### config.mk
export PLATFORM = asap7
export DESIGN_NAME = sc_sng_pair
export DESIGN_NICKNAME = d
export VERILOG_FILES = /design/src/rtl/sc_sng_pair.sv
export SDC_FILE = /design/constraint.sdc
export NUM_CORES = 1
export LEC_CHECK = 0
export BUFFER_PORTS_ARGS = -buffer_cell BUFx2_ASAP7_75t_R
export CORE_MARGIN = 1
export CORE_UTILIZATION = 50
export CORNER = TC
export CTS_BUF_LIST = BUFx4_ASAP7_75t_R
export DETAILED_ROUTE_END_ITERATION = 6
export GPL_TIMING_DRIVEN = 0
export PLACE_DENSITY = 0.74
export SKIP_LAST_GASP = 1
export SYNTH_ARGS = -nofsm -noshare
export SYNTH_HDL_FRONTEND = slang
export SYNTH_SLANG_ARGS = --single-unit
### constraint.sdc
# times in ps, capacitances in fF
create_clock -name clk -period 282 [get_ports clk]
set_input_delay 70.5 -clock clk [delete_from_list [all_inputs] [get_ports clk]]
set_output_delay 70.5 -clock clk [all_outputs]
set_load 1 [all_outputs]
### src/rtl/sc_sng_pair.sv
// Dual deterministic stochastic number generator: x, y streams of 2^WIDTH bits, counter vs bit-reversed counter.
// First bit one cycle after start is accepted; en=0 in RUN stalls the stream with x/y and cnt held.
module sc_sng_pair #(
   parameter int WIDTH = 8
) (
   input  logic             clk,
   input  logic             rst,
   input  logic             start,
   input  logic [1:0]       mode,
   input  logic [WIDTH-1:0] px,
   input  logic [WIDTH-1:0] py,
   input  logic             en,
   output logic             x,
   output logic             y,
   output logic             valid,
   output logic             busy,
   output logic             done
);

   typedef enum logic {IDLE, RUN} state_t;

   state_t           state;
   logic [WIDTH-1:0] cnt;
   logic [WIDTH-1:0] px_q;
   logic [WIDTH-1:0] py_q;
   logic [1:0]       mode_q;
   logic [WIDTH-1:0] rx;
   logic [WIDTH-1:0] ry;
   logic             x_next;
   logic             y_next;

   // rx is the van der Corput sequence; ry selects the correlation partner.
   always_comb begin
      rx = '0;
      for (int i = 0; i < WIDTH; i++) rx[i] = cnt[WIDTH-1-i];
      case (mode_q)
         2'd1:    ry = rx;
         2'd2:    ry = ~rx;
         default: ry = cnt;
      endcase
      x_next = (px_q > rx);
      y_next = (py_q > ry);
   end

   assign busy = (state == RUN);

   always_ff @(posedge clk or posedge rst) begin
      if (rst) begin
         state  <= IDLE;
         cnt    <= '0;
         px_q   <= '0;
         py_q   <= '0;
         mode_q <= '0;
         x      <= 1'b0;
         y      <= 1'b0;
         valid  <= 1'b0;
         done   <= 1'b0;
      end else begin
         case (state)
            IDLE: begin
               valid <= 1'b0;
               done  <= 1'b0;
               if (start) begin
                  px_q   <= px;
                  py_q   <= py;
                  mode_q <= mode;
                  cnt    <= '0;
                  state  <= RUN;
               end
            end
            RUN: begin
               if (en) begin
                  x     <= x_next;
                  y     <= y_next;
                  valid <= 1'b1;
                  if (cnt == {WIDTH{1'b1}}) begin
                     done  <= 1'b1;
                     state <= IDLE;
                  end else begin
                     done <= 1'b0;
                     cnt  <= cnt + 1'b1;
                  end
               end else begin
                  valid <= 1'b0;
                  done  <= 1'b0;
               end
            end
            default: state <= IDLE;
         endcase
      end
   end

endmodule

==> Word-level counts from Yosys, hierarchy flattened <==
Cells that the tools add are included.
{ "op_classes": {"n_eq_ne": 6, "n_div": 0, "n_mul": 0, "bitwise_logic": 2, "shift": 0, "add_sub_neg": 1, "n_reduce_logical": 3, "n_mux": 14, "n_lt_le_gt_ge": 2} }
{ "op_table": {"columns": ["cell", "count"], "rows": [
  ["$pmux 8 s2", 2],
  ["$mux 8", 3],
  ["$gt 8x8->1", 2],
  ["$add 8x1->8 const B", 1],
  ["$eq 8x8->1 const B", 1],
  ["$not 8->8", 1],
  ["$mux 1", 6],
  ["$ne 2x2->1 const B", 3],
  ["$pmux 1 s2", 3],
  ["$reduce_and 2->1", 2],
  ["$reduce_and 3->1", 1],
  ["$eq 2x1->1 const B", 1],
  ["$eq 2x2->1 const B", 1],
  ["$not 1->1", 1]
]} }
{ "word_totals": {"out_inout_bits": 5, "ff_bits": 31, "mem_count": 0, "mem_bits_ro": 0, "input_bits": 22, "mem_bits_rw": 0, "elab_cells": 37, "latchBits": 0} }

==> Longest topological paths before layout <==
Gate-level depths: netlist of the first run.
{ "depth": {"depth_word": 4, "ltp_mapped": 9, "mapped_depth_nobuf": 8} }

==> Least setup slack after synthesis of the first run <==
OpenSTA, ideal clock, no wires.
{ "synth_timing": {"path_type": "register -> register", "from": "register mode_q[0]", "to": "register y", "setup_slack_ps": -35.7, "setup_time_ps": 27.3, "t_required_ps": 254.7, "t_arrival_ps": 290.4, "path_buffers": 1, "stages_incl_launch_ff": 8, "path_cell_list": "DFFASRHQNx1 -> BUFx2 -> NAND2x1 -> AO32x1 -> XNOR2x2 -> OR5x1 -> AO21x1 -> AOI221x1"} }
{ "synth_via": {"elab_chain_len": 3, "word_cells_on_any_way": 4, "cone_classes": "order compare: 1; eq/ne: 2; mux: 1"} }
{ "synth_lines": {"columns": ["element", "line", "text"], "rows": [
  ["from (decl)", "26", "logic [1:0] mode_q;"],
  ["from (signal assigned)", "66", "mode_q <= mode;"],
  ["$eq 2x2->1 / $eq 2x1->1 (equally long branches)", "36", "case (mode_q)"],
  ["$pmux 8 s2 *", "36", null],
  ["$gt 8x8->1 *", "42", "y_next = (py_q > ry);"],
  ["to (signal assigned)", "74", "y <= y_next;"],
  ["to (decl)", "14", "output logic y,"]
]} }
Every way passes the cells marked *; elsewhere a longest branch is shown, timed or not.
A chain may end at the register's enable or synchronous reset.

==> Final worst setup path of the first run <==
Same ends and word-level chain as after synthesis.

==> results of run 1 <==
==> sequential cells by signal, summed over array words and instances, names as in the netlist <==
signal and flops:
cnt 8, px_q 8, py_q 8, mode_q 2
busy 1, done 1, valid 1, x 1
y 1
==> critical path: stages (launching register included) <==
cell and delay [ps]:
DFFASRHQNx1 79, INVx2 24, BUFx6f 24, AOI21x1 11, AO32x1 38, XNOR2x1 27, OR5x1 50, AO21x1 27
AOI221x1 15
==> kinds of logic after synthesis <==
family | synth area share
buffers and inverters | 0.0927
AO/OA/AOI/OAI | 0.251
adder cells (fa/ha/maj) | 0.0424
flip-flops | 0.379
XOR/XNOR | 0.0683
other | 0.00141
AND/OR/NAND/NOR | 0.165
==> Yosys cell counts (2+ instances only) <==
master and n:
XNOR2x2 8, XNOR2x1 2, NAND2x1 30, AND2x2 2
OR3x1 3, MAJx2 10, OAI21x1 9, XOR2x2 3
AO21x1 18, OAI22x1 3, OA211x2 3, OA21x2 25
BUFx6f 3, OR5x1 2, INVx1 21, BUFx4f 2
AND4x1 2, AO32x1 2, BUFx3 2, NOR2x1 3
BUFx2 8, OR4x1 4, AOI22x1 2, AOI21x1 4
INVx2 3, AO22x1 2, OR2x2 3, AND3x1 6
DFFASRHQNx1 31
==> metal layers <==
layer,up-vias,track usage
M2,1208,0.174
M4,13,0.0215
M5,0,0.0220
M7,-,0
M3,132,0.149
M1,889,-
M6,0,0
==> area by class of cell <==
class	instances	area (sq um)	share of cell area
Sequential cell	31	11.8	0.301
Tap cell	56	1.63	0.0419
Clock buffer	7	0.714	0.0183
Multi-Input combinational cell	150	16.3	0.419
Inverter	25	1.21	0.0310
Tie cell	31	1.36	0.0348
Buffer	16	1.84	0.0471
Timing Repair Buffer	48	4.11	0.105
Clock inverter	1	0.0583	0.00150
==> worst max path at each step <==
stage / start / end / slack, ps / cells past startpoint
floorplan: cnt[6] / cnt[3] / -31 / 8
global placement: mode_q[0] / y / -45 / 7
detailed placement: mode_q[0] / y / -46 / 7
CTS: mode_q[0] / y / -31 / 8
global route: mode_q[0] / y / -44 / 8
finish: mode_q[0] / y / -35 / 8
==> report_power, final <==
group	internal, mW	total (mW)	switching [mW]
Clock	0.0453	0.0886	0.0433
Combinational	0.354	0.624	0.269
Sequential	0.198	0.236	0.0381
Total	0.598	0.949	0.351
==> per-stage QoR <==
stage / hold WS [ps] / cells
2_1_floorplan: 66.9 / 253
3_3_place_gp: 71.0 / 335
3_5_place_dp: 71.3 / 335
4_1_cts: 27.9 / 359
5_1_grt: 27.0 / 365
6_report: 28.3 / 365
==> repair_timing <==
action                     4_1_cts  5_1_grt
setup buffers                   16        6
resized for setup                7        3
setup endpoints to repair        8        9
pin swaps                        7        1
==> run summary, run 1 <==
Status
- **run status** finished, violations left
- **violations in the final reports** setup timing

Route
- **M3 wire len** 278 um
- **Routed WL per cell** 1.55 um
- **iteration count of the initial detailed-routing pass** 4
- **routed length on M2** 220 um
- **Antenna Violating Nets Remaining** 0
- **post-route DRC violation count** 0
- **vias post-DR** 2,242
- **DR WL M4** 51 um
- **number of design-rule violations left by the first detailed-router iteration** 28
- **total wire length after detailed routing** 566 um
- **detail-routed via count per cell** 6.14
- **highest metal layer with signal wires** M5

Final layout
- **count of filler cells inserted in the layout** 330
- **leading cell types in the layout, fill and taps excluded** 32 x BUFx2, 31 x DFFASRHQNx1, 31 x TIEHIx1, 30 x NAND2x1, 25 x OA21x2
- **Final Net Count** 330
- **diode insertion count for antenna repair** 0
- **Layout Cell Area excl Fill** 39.0 sq um
- **Util after Layout** 0.659
- **fraction of layout instances using a drive strength above 1** 0.440
- **synthesis-to-layout area growth** 25.9%
- **most common library cell in the layout ignoring fill and taps** BUFx2

Timing
- **hold violation total from the final report** 0
- **final-report setup violation count** 5
- **highest attainable clock frequency** 3160 MHz
- **post-route fraction of the period consumed by the critical path** 1.12
- **number of pins exceeding their max-slew limit in the final report** 0
- **final setup slack of the worst path** -34.7 ps
- **Setup Total Neg Slack** -104 ps
- **RSZ-0062 raised after global routing** yes
- **skew final** 3.09 ps
- **post-route minimum period** 317 ps
- **worst slew slack as a fraction of its limit** 0.193
- **Tightest Pin Transition** 258 ps

Place
- **final weighted congestion of routability-driven global placement** 0.528
- **Placement Setup Slack** -45.5 ps
- **placed standard-cell area** 35.9 sq um
- **input/output buffers** 26
- **HPWL after DPL** 412 um

Synthesis
- **synthesized area divided by synthesized cell count** 0.139 sq um
- **fraction of synthesized cell area taken by the top area cell type** 0.379
- **most common flop cell mapped by yosys** DFFASRHQNx1
- **synth unique cells** 36
- **dominant cell type by area after synthesis** DFFASRHQNx1
- **Seq cells post-synth** 31
- **netlist area before placement** 31.0 sq um
- **sequential area share after synthesis** 0.379
- **number of warnings issued by yosys** 1
- **Post-Syn Instances** 223
- **biggest area contributors in the synthesized netlist** DFFASRHQNx1 38%, NAND2x1 8.5%, OA21x2 8.2%
- **ys async rst share** 1.00

Critical path
- **source of the worst register-to-register timing path** mode_q[0]
- **CP Capture Type** register
- **biggest fanout along the worst timing path** 4
- **reg-to-reg endpoint** y
- **required time of the critical path** 317 ps
- **number of cells on the worst reg-to-reg path** 8
- **kind of critical path** reg2reg
- **arrival time of data at the critical path endpoint** 352 ps
- **CP startpoint kind** register
- **worst setup slack for register-to-register paths** -35 ps

Floorplan
- **core outline area** 59.2 sq um
- **area of the die** 97.4 sq um
- **floorplan row count** 28
- **die height** 9.87 um
- **initial standard-cell utilization of the core** 0.523
- **die width** 9.87 um
- **IO Pins** 27

Power and ir drop
- **leakage power** 32.5 nW
- **power consumption** 0.949 mW
- **total power divided by cell area** 24,300 nW/um^2
- **Max rail drop VDD** 5.21 mV

Clock tree
- **Clock Pin Slew Worst Setup and Hold Paths** 20 ps
- **hold_buf cts** 0
- **Sinks on Clock Net** 31
- **CTS tree** built
- **clock latency at the later pin of the worst-skew pair** 54 ps
- **CTS root buf** BUFx4
- **Clock H-tree levels** 2
- **number of buffers inserted during clock tree synthesis** 5
- **maximum clock insertion buffer count** 2

GRT
- **maximum number of pins on one net before global-route repair** 32
- **global-route total usage across every layer** 0.0749
- **final global-route overflow total** 0
- **first-pass GRT wire length** 950 um
- **via count of the first global-routing pass** 2,114

Hold path
- **Worst Hold Launch** start
- **HP Class** in2reg
- **number of cells on the worst hold path** 2
- **end of the worst hold path** cnt[7]

Job
- **Max Cap Viol** 0

Note: power is estimated with default switching activity, not from simulation.
==> run 2: changes to the inputs <==
--- a/config.mk
+++ b/config.mk
@@ -7,12 +7,11 @@
 export LEC_CHECK = 0
 export BUFFER_PORTS_ARGS = -buffer_cell BUFx2_ASAP7_75t_R
 export CORE_MARGIN = 1
-export CORE_UTILIZATION = 50
+export CORE_UTILIZATION = 40
 export CORNER = TC
 export CTS_BUF_LIST = BUFx4_ASAP7_75t_R
 export DETAILED_ROUTE_END_ITERATION = 6
 export GPL_TIMING_DRIVEN = 0
-export PLACE_DENSITY = 0.74
 export SKIP_LAST_GASP = 1
 export SYNTH_ARGS = -nofsm -noshare
 export SYNTH_HDL_FRONTEND = slang
==> run summary, run 2 (synthesized netlist as in run 1, its figures left out) <==
Status
- **run status** finished, violations left, unchanged
- **violations in the final reports** setup timing, unchanged

Final layout
- **fraction of layout instances using a drive strength above 1** 0.437, was 0.440
- **Util after Layout** 0.514, was 0.659
- **registers with the most flip-flops** cnt (8), px_q (8), py_q (8), unchanged
- **leading cell types in the layout, fill and taps excluded** 32 x BUFx2, 31 x DFFASRHQNx1, 31 x TIEHIx1, 29 x NAND2x1, 27 x BUFx3, was 32 x BUFx2, 31 x DFFASRHQNx1, 31 x TIEHIx1, 30 x NAND2x1, 25 x OA21x2
- **Final Net Count** 331, was 330
- **most common library cell in the layout ignoring fill and taps** BUFx2, unchanged
- **synthesis-to-layout area growth** 25.5%, was 25.9%
- **diode insertion count for antenna repair** 0, unchanged

Power and ir drop
- **clock share of power** 0.084, was 0.093
- **proportion of power drawn by flip-flops and latches** 0.258, was 0.249
- **Internal Dissipation** 0.573 mW, was 0.598 mW
- **combinational share of power** 0.658, was 0.657
- **net switching power figure** 0.346 mW, was 0.351 mW
- **total power divided by cell area** 23,600 nW/um^2, was 24,300 nW/um^2
- **fraction of power spent switching nets** 0.376, was 0.370
- **leakage power** 31.8 nW, was 32.5 nW
- **power consumption** 0.919 mW, was 0.949 mW
- **Max rail drop VDD** 4.70 mV, was 5.21 mV

Timing
- **skew final** 3.69 ps, was 3.09 ps
- **final setup slack of the worst path** -34.0 ps, was -34.7 ps
- **worst slew slack as a fraction of its limit** 0.158, was 0.193
- **final-report setup violation count** 5, unchanged
- **post-route fraction of the period consumed by the critical path** 1.12, about the same
- **number of pins exceeding their max-slew limit in the final report** 0, unchanged
- **RSZ-0062 raised after global routing** yes, unchanged
- **Tightest Pin Transition** 269 ps, was 258 ps
- **highest attainable clock frequency** 3160 MHz, about the same
- **hold violation total from the final report** 0, unchanged
- **post-route minimum period** 316 ps, was 317 ps

Clock tree
- **CTS tree** built, unchanged
- **Clock Pin Slew Worst Setup and Hold Paths** 20 ps, about the same
- **Sinks on Clock Net** 31, unchanged
- **clock latency at the later pin of the worst-skew pair** 54 ps, about the same
- **maximum clock insertion buffer count** 2, unchanged
- **number of buffers inserted during clock tree synthesis** 5, unchanged
- **Clock H-tree levels** 2, unchanged
- **CTS root buf** BUFx4, unchanged

Place
- **input/output buffers** 26, unchanged
- **final weighted congestion of routability-driven global placement** 0.506, was 0.528
- **HPWL after DPL** 425 um, was 412 um

GRT
- **maximum number of pins on one net before global-route repair** 32, unchanged
- **GR peak layer** M2, unchanged
- **M2 capacity usage during global routing** 0.156, was 0.174
- **M3 track demand over resource** 0.132, was 0.149
- **via count of the first global-routing pass** 2,061, was 2,114
- **final global-route overflow total** 0, unchanged
- **global-route total usage across every layer** 0.0669, was 0.0749
- **first-pass GRT wire length** 969 um, was 950 um
- **M4 capacity usage during global routing** 0.0193, was 0.0215

Floorplan
- **area of the die** 117 sq um, was 97.4 sq um
- **IO Pins** 27, unchanged
- **floorplan row count** 32, was 28
- **die height** 10.8 um, was 9.87 um
- **die width** 10.8 um, was 9.87 um
- **core outline area** 75.6 sq um, was 59.2 sq um
- **initial standard-cell utilization of the core** 0.410, was 0.523

Route
- **total wire length after detailed routing** 589 um, was 566 um
- **iteration count of the initial detailed-routing pass** 4, unchanged
- **number of design-rule violations left by the first detailed-router iteration** 38, was 28
- **Antenna Violating Nets Remaining** 0, unchanged
- **vias post-DR** 2,221, was 2,242
- **Routed WL per cell** 1.58 um, was 1.55 um
- **post-route DRC violation count** 0, unchanged
- **detail-routed via count per cell** 5.95, was 6.14

Critical path
- **arrival time of data at the critical path endpoint** 350 ps, was 352 ps
- **CP startpoint kind** register, unchanged
- **CP Capture Type** register, unchanged
- **required time of the critical path** 316 ps, was 317 ps
- **kind of critical path** reg2reg, unchanged
- **biggest fanout along the worst timing path** 4, unchanged

Job
- **Max Cap Viol** 0, unchanged

Hold path
- **HP Class** in2reg, unchanged

==> run 2: cell count changes in the layout (fill, tap and decap cells not counted) <==
| cell | change |
|---|---|
| INVx2 | -1 |
| BUFx4 | -2 |
| INVx1 | +2 |
| BUFx3 | +5 |
| BUFx6f | -3 |
| BUFx12f | -1 |
| NAND2x2 | +1 |
| NAND2x1 | -1 |
==> run 2: layer usage <==
layer  vias to the layer above  part of all wire  routed length (um)
M6                           0                 0                   0
M3                          94              0.49                 288
M1                         890                 -                   -
M5                           0             0.024                  14
M2                        1221              0.41                 239
M7                           -                 0                   0
M4                          16             0.080                  47
==> run 2: worst paths after layout <==
check                      startpoint  depth (start not counted)  slack, ps      end
max in group asynchronous         rst                          2        156   cnt[1]
min in group asynchronous         rst                          2         84  py_q[3]
hold / removal                  start                          2         27   cnt[7]
hold reg to reg               py_q[6]                          2         70  py_q[6]
setup / recovery            mode_q[0]                          8        -34        y
setup reg to reg            mode_q[0]                          8        -34        y
==> run 2: metrics by stage <==
stage	TNS, ps	hold WS, ps	worst slack, ps	area (sq um)	std cells
floorplan	-79.3	66.9	-31.2	32.3	253
global placement	-165	71.1	-45.5	36.1	343
detailed placement	-168	70.6	-47.1	36.1	343
CTS	-77.6	26.4	-30.9	38.4	367
global route	-124	25.9	-44.0	38.9	373
finish	-93.4	27.2	-34.0	38.9	373
==> run 2: power groups by stage <==
| stage | logic [mW] | clock network (mW) | registers (mW) |
|---|---|---|---|
| 6_report | 0.605 | 0.0769 | 0.237 |
| 4_1_cts | 0.609 | 0.0791 | 0.237 |
| 2_1_floorplan | 0.502 | 0 | 0.237 |
| 3_5_place_dp | 0.551 | 0 | 0.243 |
| 3_3_place_gp | 0.549 | 0 | 0.242 |
| 5_1_grt | 0.632 | 0.0827 | 0.241 |
==> run 2: cell type report <==
type | instances | area (sq um)
clock buffers | 5 | 0.510
clock inverters | 2 | 0.117
multi-input cells | 150 | 16.4
flip-flops and latches | 31 | 11.8
well taps | 64 | 1.87
repair buffers | 52 | 4.23
tie cells | 31 | 1.36
plain buffers | 13 | 1.46
fillers | 441 | 36.7
inverters | 25 | 1.18
==> run 2: repair_timing <==
item	4_1_cts	5_1_grt
endpoints found under the hold margin	0	0
pin swaps	9	5
setup buffers	17	9
hold buffers	0	0
setup endpoints to repair	8	8
resized for setup	7	0
==> run 2: critical path, stage by stage, from the launching register on <==
cell	delay (ps)
DFFASRHQNx1	80
INVx2	21
BUFx3	21
MAJx2	22
AO22x2	25
XNOR2x2	35
OR5x1	51
AO21x1	26
AOI221x1	15
==> run 3: changes to the inputs <==
--- a/config.mk
+++ b/config.mk
@@ -5,6 +5,7 @@
 export SDC_FILE = /design/constraint.sdc
 export NUM_CORES = 1
 export LEC_CHECK = 0
+export ABC_AREA = 1
 export BUFFER_PORTS_ARGS = -buffer_cell BUFx2_ASAP7_75t_R
 export CORE_MARGIN = 1
 export CORE_UTILIZATION = 40
@@ -12,6 +13,7 @@
 export CTS_BUF_LIST = BUFx4_ASAP7_75t_R
 export DETAILED_ROUTE_END_ITERATION = 6
 export GPL_TIMING_DRIVEN = 0
+export PLACE_DENSITY_LB_ADDON = 0.12
 export SKIP_LAST_GASP = 1
 export SYNTH_ARGS = -nofsm -noshare
 export SYNTH_HDL_FRONTEND = slang
==> run summary, run 3 <==
Route
- **vias post-DR** 2,688, was 2,221
- **post-route DRC violation count** 0, unchanged
- **Routed WL per cell** 1.77 um, was 1.58 um
- **number of design-rule violations left by the first detailed-router iteration** 36, was 38
- **iteration count of the initial detailed-routing pass** 3, was 4
- **detail-routed via count per cell** 6.05, was 5.95
- **Antenna Violating Nets Remaining** 0, unchanged
- **total wire length after detailed routing** 788 um, was 589 um

Critical path
- **required time of the critical path** 321 ps, was 316 ps
- **most common cell type on the critical path** OAI21x1
- **kind of critical path** reg2reg, unchanged
- **source of the worst register-to-register timing path** mode_q[1], was mode_q[0]
- **CP Capture Type** register, unchanged
- **cells traversed along the worst timing path** BUFx12 -> INVx5 -> BUFx12f -> OAI21x1 -> NOR2x1 -> OAI21x1 -> NAND2x1 -> NAND2x2 -> INVx2 -> NAND2x1 -> OAI21x1 -> OAI21x1, was INVx2 -> BUFx3 -> MAJx2 -> AO22x2 -> XNOR2x2 -> OR5x1 -> AO21x1 -> AOI221x1
- **CP startpoint kind** register, unchanged
- **delay of the slowest critical-path stage** 63 ps, was 80 ps
- **biggest fanout along the worst timing path** 10, was 4
- **worst setup slack for register-to-register paths** 5 ps, was -34 ps
- **arrival time of data at the critical path endpoint** 316 ps, was 350 ps
- **number of cells on the worst reg-to-reg path** 12, was 8
- **cell with the biggest individual delay on the critical path** DFFASRHQNx1, unchanged
- **reg-to-reg endpoint** y, unchanged

Power and ir drop
- **Max rail drop VDD** 3.56 mV, was 4.70 mV
- **power consumption** 0.634 mW, was 0.919 mW
- **leakage power** 35.4 nW, was 31.8 nW
- **total power divided by cell area** 13,700 nW/um^2, was 23,600 nW/um^2

Hold path
- **number of cells on the worst hold path** 2, unchanged
- **end of the worst hold path** px_q[3], was cnt[7]
- **HP Class** in2reg, unchanged
- **Worst Hold Launch** px[3], was start

Clock tree
- **hold_buf cts** 0, unchanged
- **CTS tree** built, unchanged
- **maximum clock insertion buffer count** 2, unchanged
- **CTS root buf** BUFx4, unchanged
- **Clock Pin Slew Worst Setup and Hold Paths** 24 ps, was 20 ps
- **Clock H-tree levels** 2, unchanged
- **Sinks on Clock Net** 31, unchanged
- **clock latency at the later pin of the worst-skew pair** 56 ps, was 54 ps
- **number of buffers inserted during clock tree synthesis** 5, unchanged

Timing
- **worst slew slack as a fraction of its limit** 0.153, was 0.158
- **RSZ-0062 raised after global routing** yes, unchanged
- **post-route minimum period** 277 ps, was 316 ps
- **post-route fraction of the period consumed by the critical path** 0.982, was 1.12
- **final-report setup violation count** 0, was 5
- **highest attainable clock frequency** 3610 MHz, was 3160 MHz
- **skew final** 4.26 ps, was 3.69 ps
- **hold violation total from the final report** 0, unchanged
- **Tightest Pin Transition** 271 ps, was 269 ps
- **number of pins exceeding their max-slew limit in the final report** 0, unchanged

Place
- **input/output buffers** 26, unchanged
- **final weighted congestion of routability-driven global placement** 0.569, was 0.506
- **count of placed standard cells including taps** 420, was 343
- **HPWL after DPL** 598 um, was 425 um
- **placed standard-cell area** 43.9 sq um, was 36.1 sq um

Synthesis
- **synthesized area divided by synthesized cell count** 0.132 sq um, was 0.139 sq um
- **dominant cell type by area after synthesis** DFFASRHQNx1, unchanged
- **ys async rst share** 1.00, unchanged
- **most common flop cell mapped by yosys** DFFASRHQNx1, unchanged
- **synth unique cells** 34, was 36
- **most numerous cell in the Yosys netlist** OAI21x1, was DFFASRHQNx1
- **sequential area share after synthesis** 0.305, was 0.379
- **leading cell types by count after synthesis** 39 x OAI21x1, 31 x DFFASRHQNx1, 28 x AOI21x1, 27 x AO21x1, 26 x NOR2x1, was 31 x DFFASRHQNx1, 30 x NAND2x1, 25 x OA21x2, 21 x INVx1, 18 x AO21x1
- **number of warnings issued by yosys** 1, unchanged
- **biggest area contributors in the synthesized netlist** DFFASRHQNx1 30%, OAI21x1 12%, AOI21x1 8.5%, was DFFASRHQNx1 38%, NAND2x1 8.5%, OA21x2 8.2%
- **Post-Syn Instances** 292, was 223
- **Seq cells post-synth** 31, unchanged
- **netlist area before placement** 38.6 sq um, was 31.0 sq um
- **fraction of synthesized cell area taken by the top area cell type** 0.305, was 0.379

GRT
- **global-route total usage across every layer** 0.0725, was 0.0669
- **maximum number of pins on one net before global-route repair** 32, unchanged
- **M2 capacity usage during global routing** 0.161, was 0.156
- **first-pass GRT wire length** 1250 um, was 969 um
- **M4 capacity usage during global routing** 0.0212, was 0.0193
- **final global-route overflow total** 0, unchanged
- **via count of the first global-routing pass** 2,559, was 2,061
- **GR peak layer** M2, unchanged
- **M3 track demand over resource** 0.154, was 0.132

Status
- **run status** finished clean, was finished, violations left

Final layout
- **count of filler cells inserted in the layout** 562, was 441
- **count of non-filler cells in the finished layout** 444, was 373
- **Layout Cell Area excl Fill** 46.3 sq um, was 38.9 sq um
- **multi-input gate area in the final layout** 22.3 sq um, was 16.4 sq um
- **registers with the most flip-flops** cnt (8), px_q (8), py_q (8), unchanged
- **leading cell types in the layout, fill and taps excluded** 39 x OAI21x1, 31 x BUFx2, 31 x DFFASRHQNx1, 31 x TIEHIx1, 28 x AOI21x1, was 32 x BUFx2, 31 x DFFASRHQNx1, 31 x TIEHIx1, 29 x NAND2x1, 27 x BUFx3
- **diode insertion count for antenna repair** 0, unchanged
- **synthesis-to-layout area growth** 20.0%, was 25.5%
- **area used by sequential logic in the layout** 11.8 sq um, unchanged
- **Final Net Count** 393, was 331
- **most common library cell in the layout ignoring fill and taps** OAI21x1, was BUFx2
- **fraction of layout instances using a drive strength above 1** 0.293, was 0.437

Floorplan
- **die height** 11.8 um, was 10.8 um
- **IO Pins** 27, unchanged
- **floorplan row count** 36, was 32
- **area of the die** 140 sq um, was 117 sq um
- **core outline area** 95.0 sq um, was 75.6 sq um
- **initial standard-cell utilization of the core** 0.406, was 0.410
- **die width** 11.8 um, was 10.8 um

Job
- **Max Cap Viol** 0, unchanged

-- run 3: kinds of logic after synthesis --
family | Yosys count | share of synthesized area
other cells | 1 | 0.00113
simple gates | 92 | 0.240
buf+inv | 54 | 0.116
fa+ha+maj | 1 | 0.00340
compound gates | 102 | 0.288
xor+xnor | 11 | 0.0465
flops | 31 | 0.305
-- run 3: layout make-up --
type | count | area share
Clock buffer | 5 | 0.0110
Clock inverter | 3 | 0.00504
Buffer | 17 | 0.0532
Tie cell | 31 | 0.0293
Multi-Input combinational cell | 206 | 0.482
Tap cell | 72 | 0.0454
Sequential cell | 31 | 0.254
Timing Repair Buffer | 42 | 0.0750
Inverter | 37 | 0.0454
-- run 3: timing repair --
item,in CTS,in global routing
resized for setup,1,7
pin swaps,1,10
setup buffers,2,14
endpoints found under the setup margin,2,4
gates cloned,0,0
-- run 3: per-layer routing --
layer | wire [um] | vias to the layer above
M1 | - | 1088
M2 | 318 | 1504
M3 | 409 | 82
M4 | 44 | 14
M5 | 15 | 0
M6 | 0 | 0
M7 | 0 | -
-- run 3: worst max-delay path by stage --
stage              start     end  slack [ps]  cells after the start
6_report       mode_q[1]       y           5                     12
5_1_grt        mode_q[1]       y          -4                     12
4_1_cts           cnt[5]       y         0.4                     10
3_5_place_dp      cnt[0]  cnt[1]          -2                      9
3_3_place_gp      cnt[0]  cnt[0]          -1                      9
2_1_floorplan  mode_q[0]       y          14                     12
-- run 3: metrics by stage --
stage / worst slack (ps) / utilization / hold slack [ps] / setup TNS, ps
finish: 5.17 / 0.487 / 31.5 / 0
global placement: -0.951 / 0.462 / 69.2 / -0.994
CTS: 0.403 / 0.472 / 30.3 / 0
detailed placement: -1.51 / 0.462 / 69.6 / -5.32
global route: -4.12 / 0.487 / 29.3 / -5.36
floorplan: 14.2 / - / 66.5 / 0
-- run 3: critical path: cells and delay by family (launching register included) --
family          cells  cell delay, ps
buf+inv             4              74
flops               1              63
simple gates        4              61
compound gates      4              60
-- run 3: where the power goes --
part	switching [mW]	internal [mW]	total [mW]
registers	0.0144	0.129	0.143
logic	0.228	0.173	0.401
clock network	0.0533	0.0364	0.0897
total	0.295	0.339	0.634
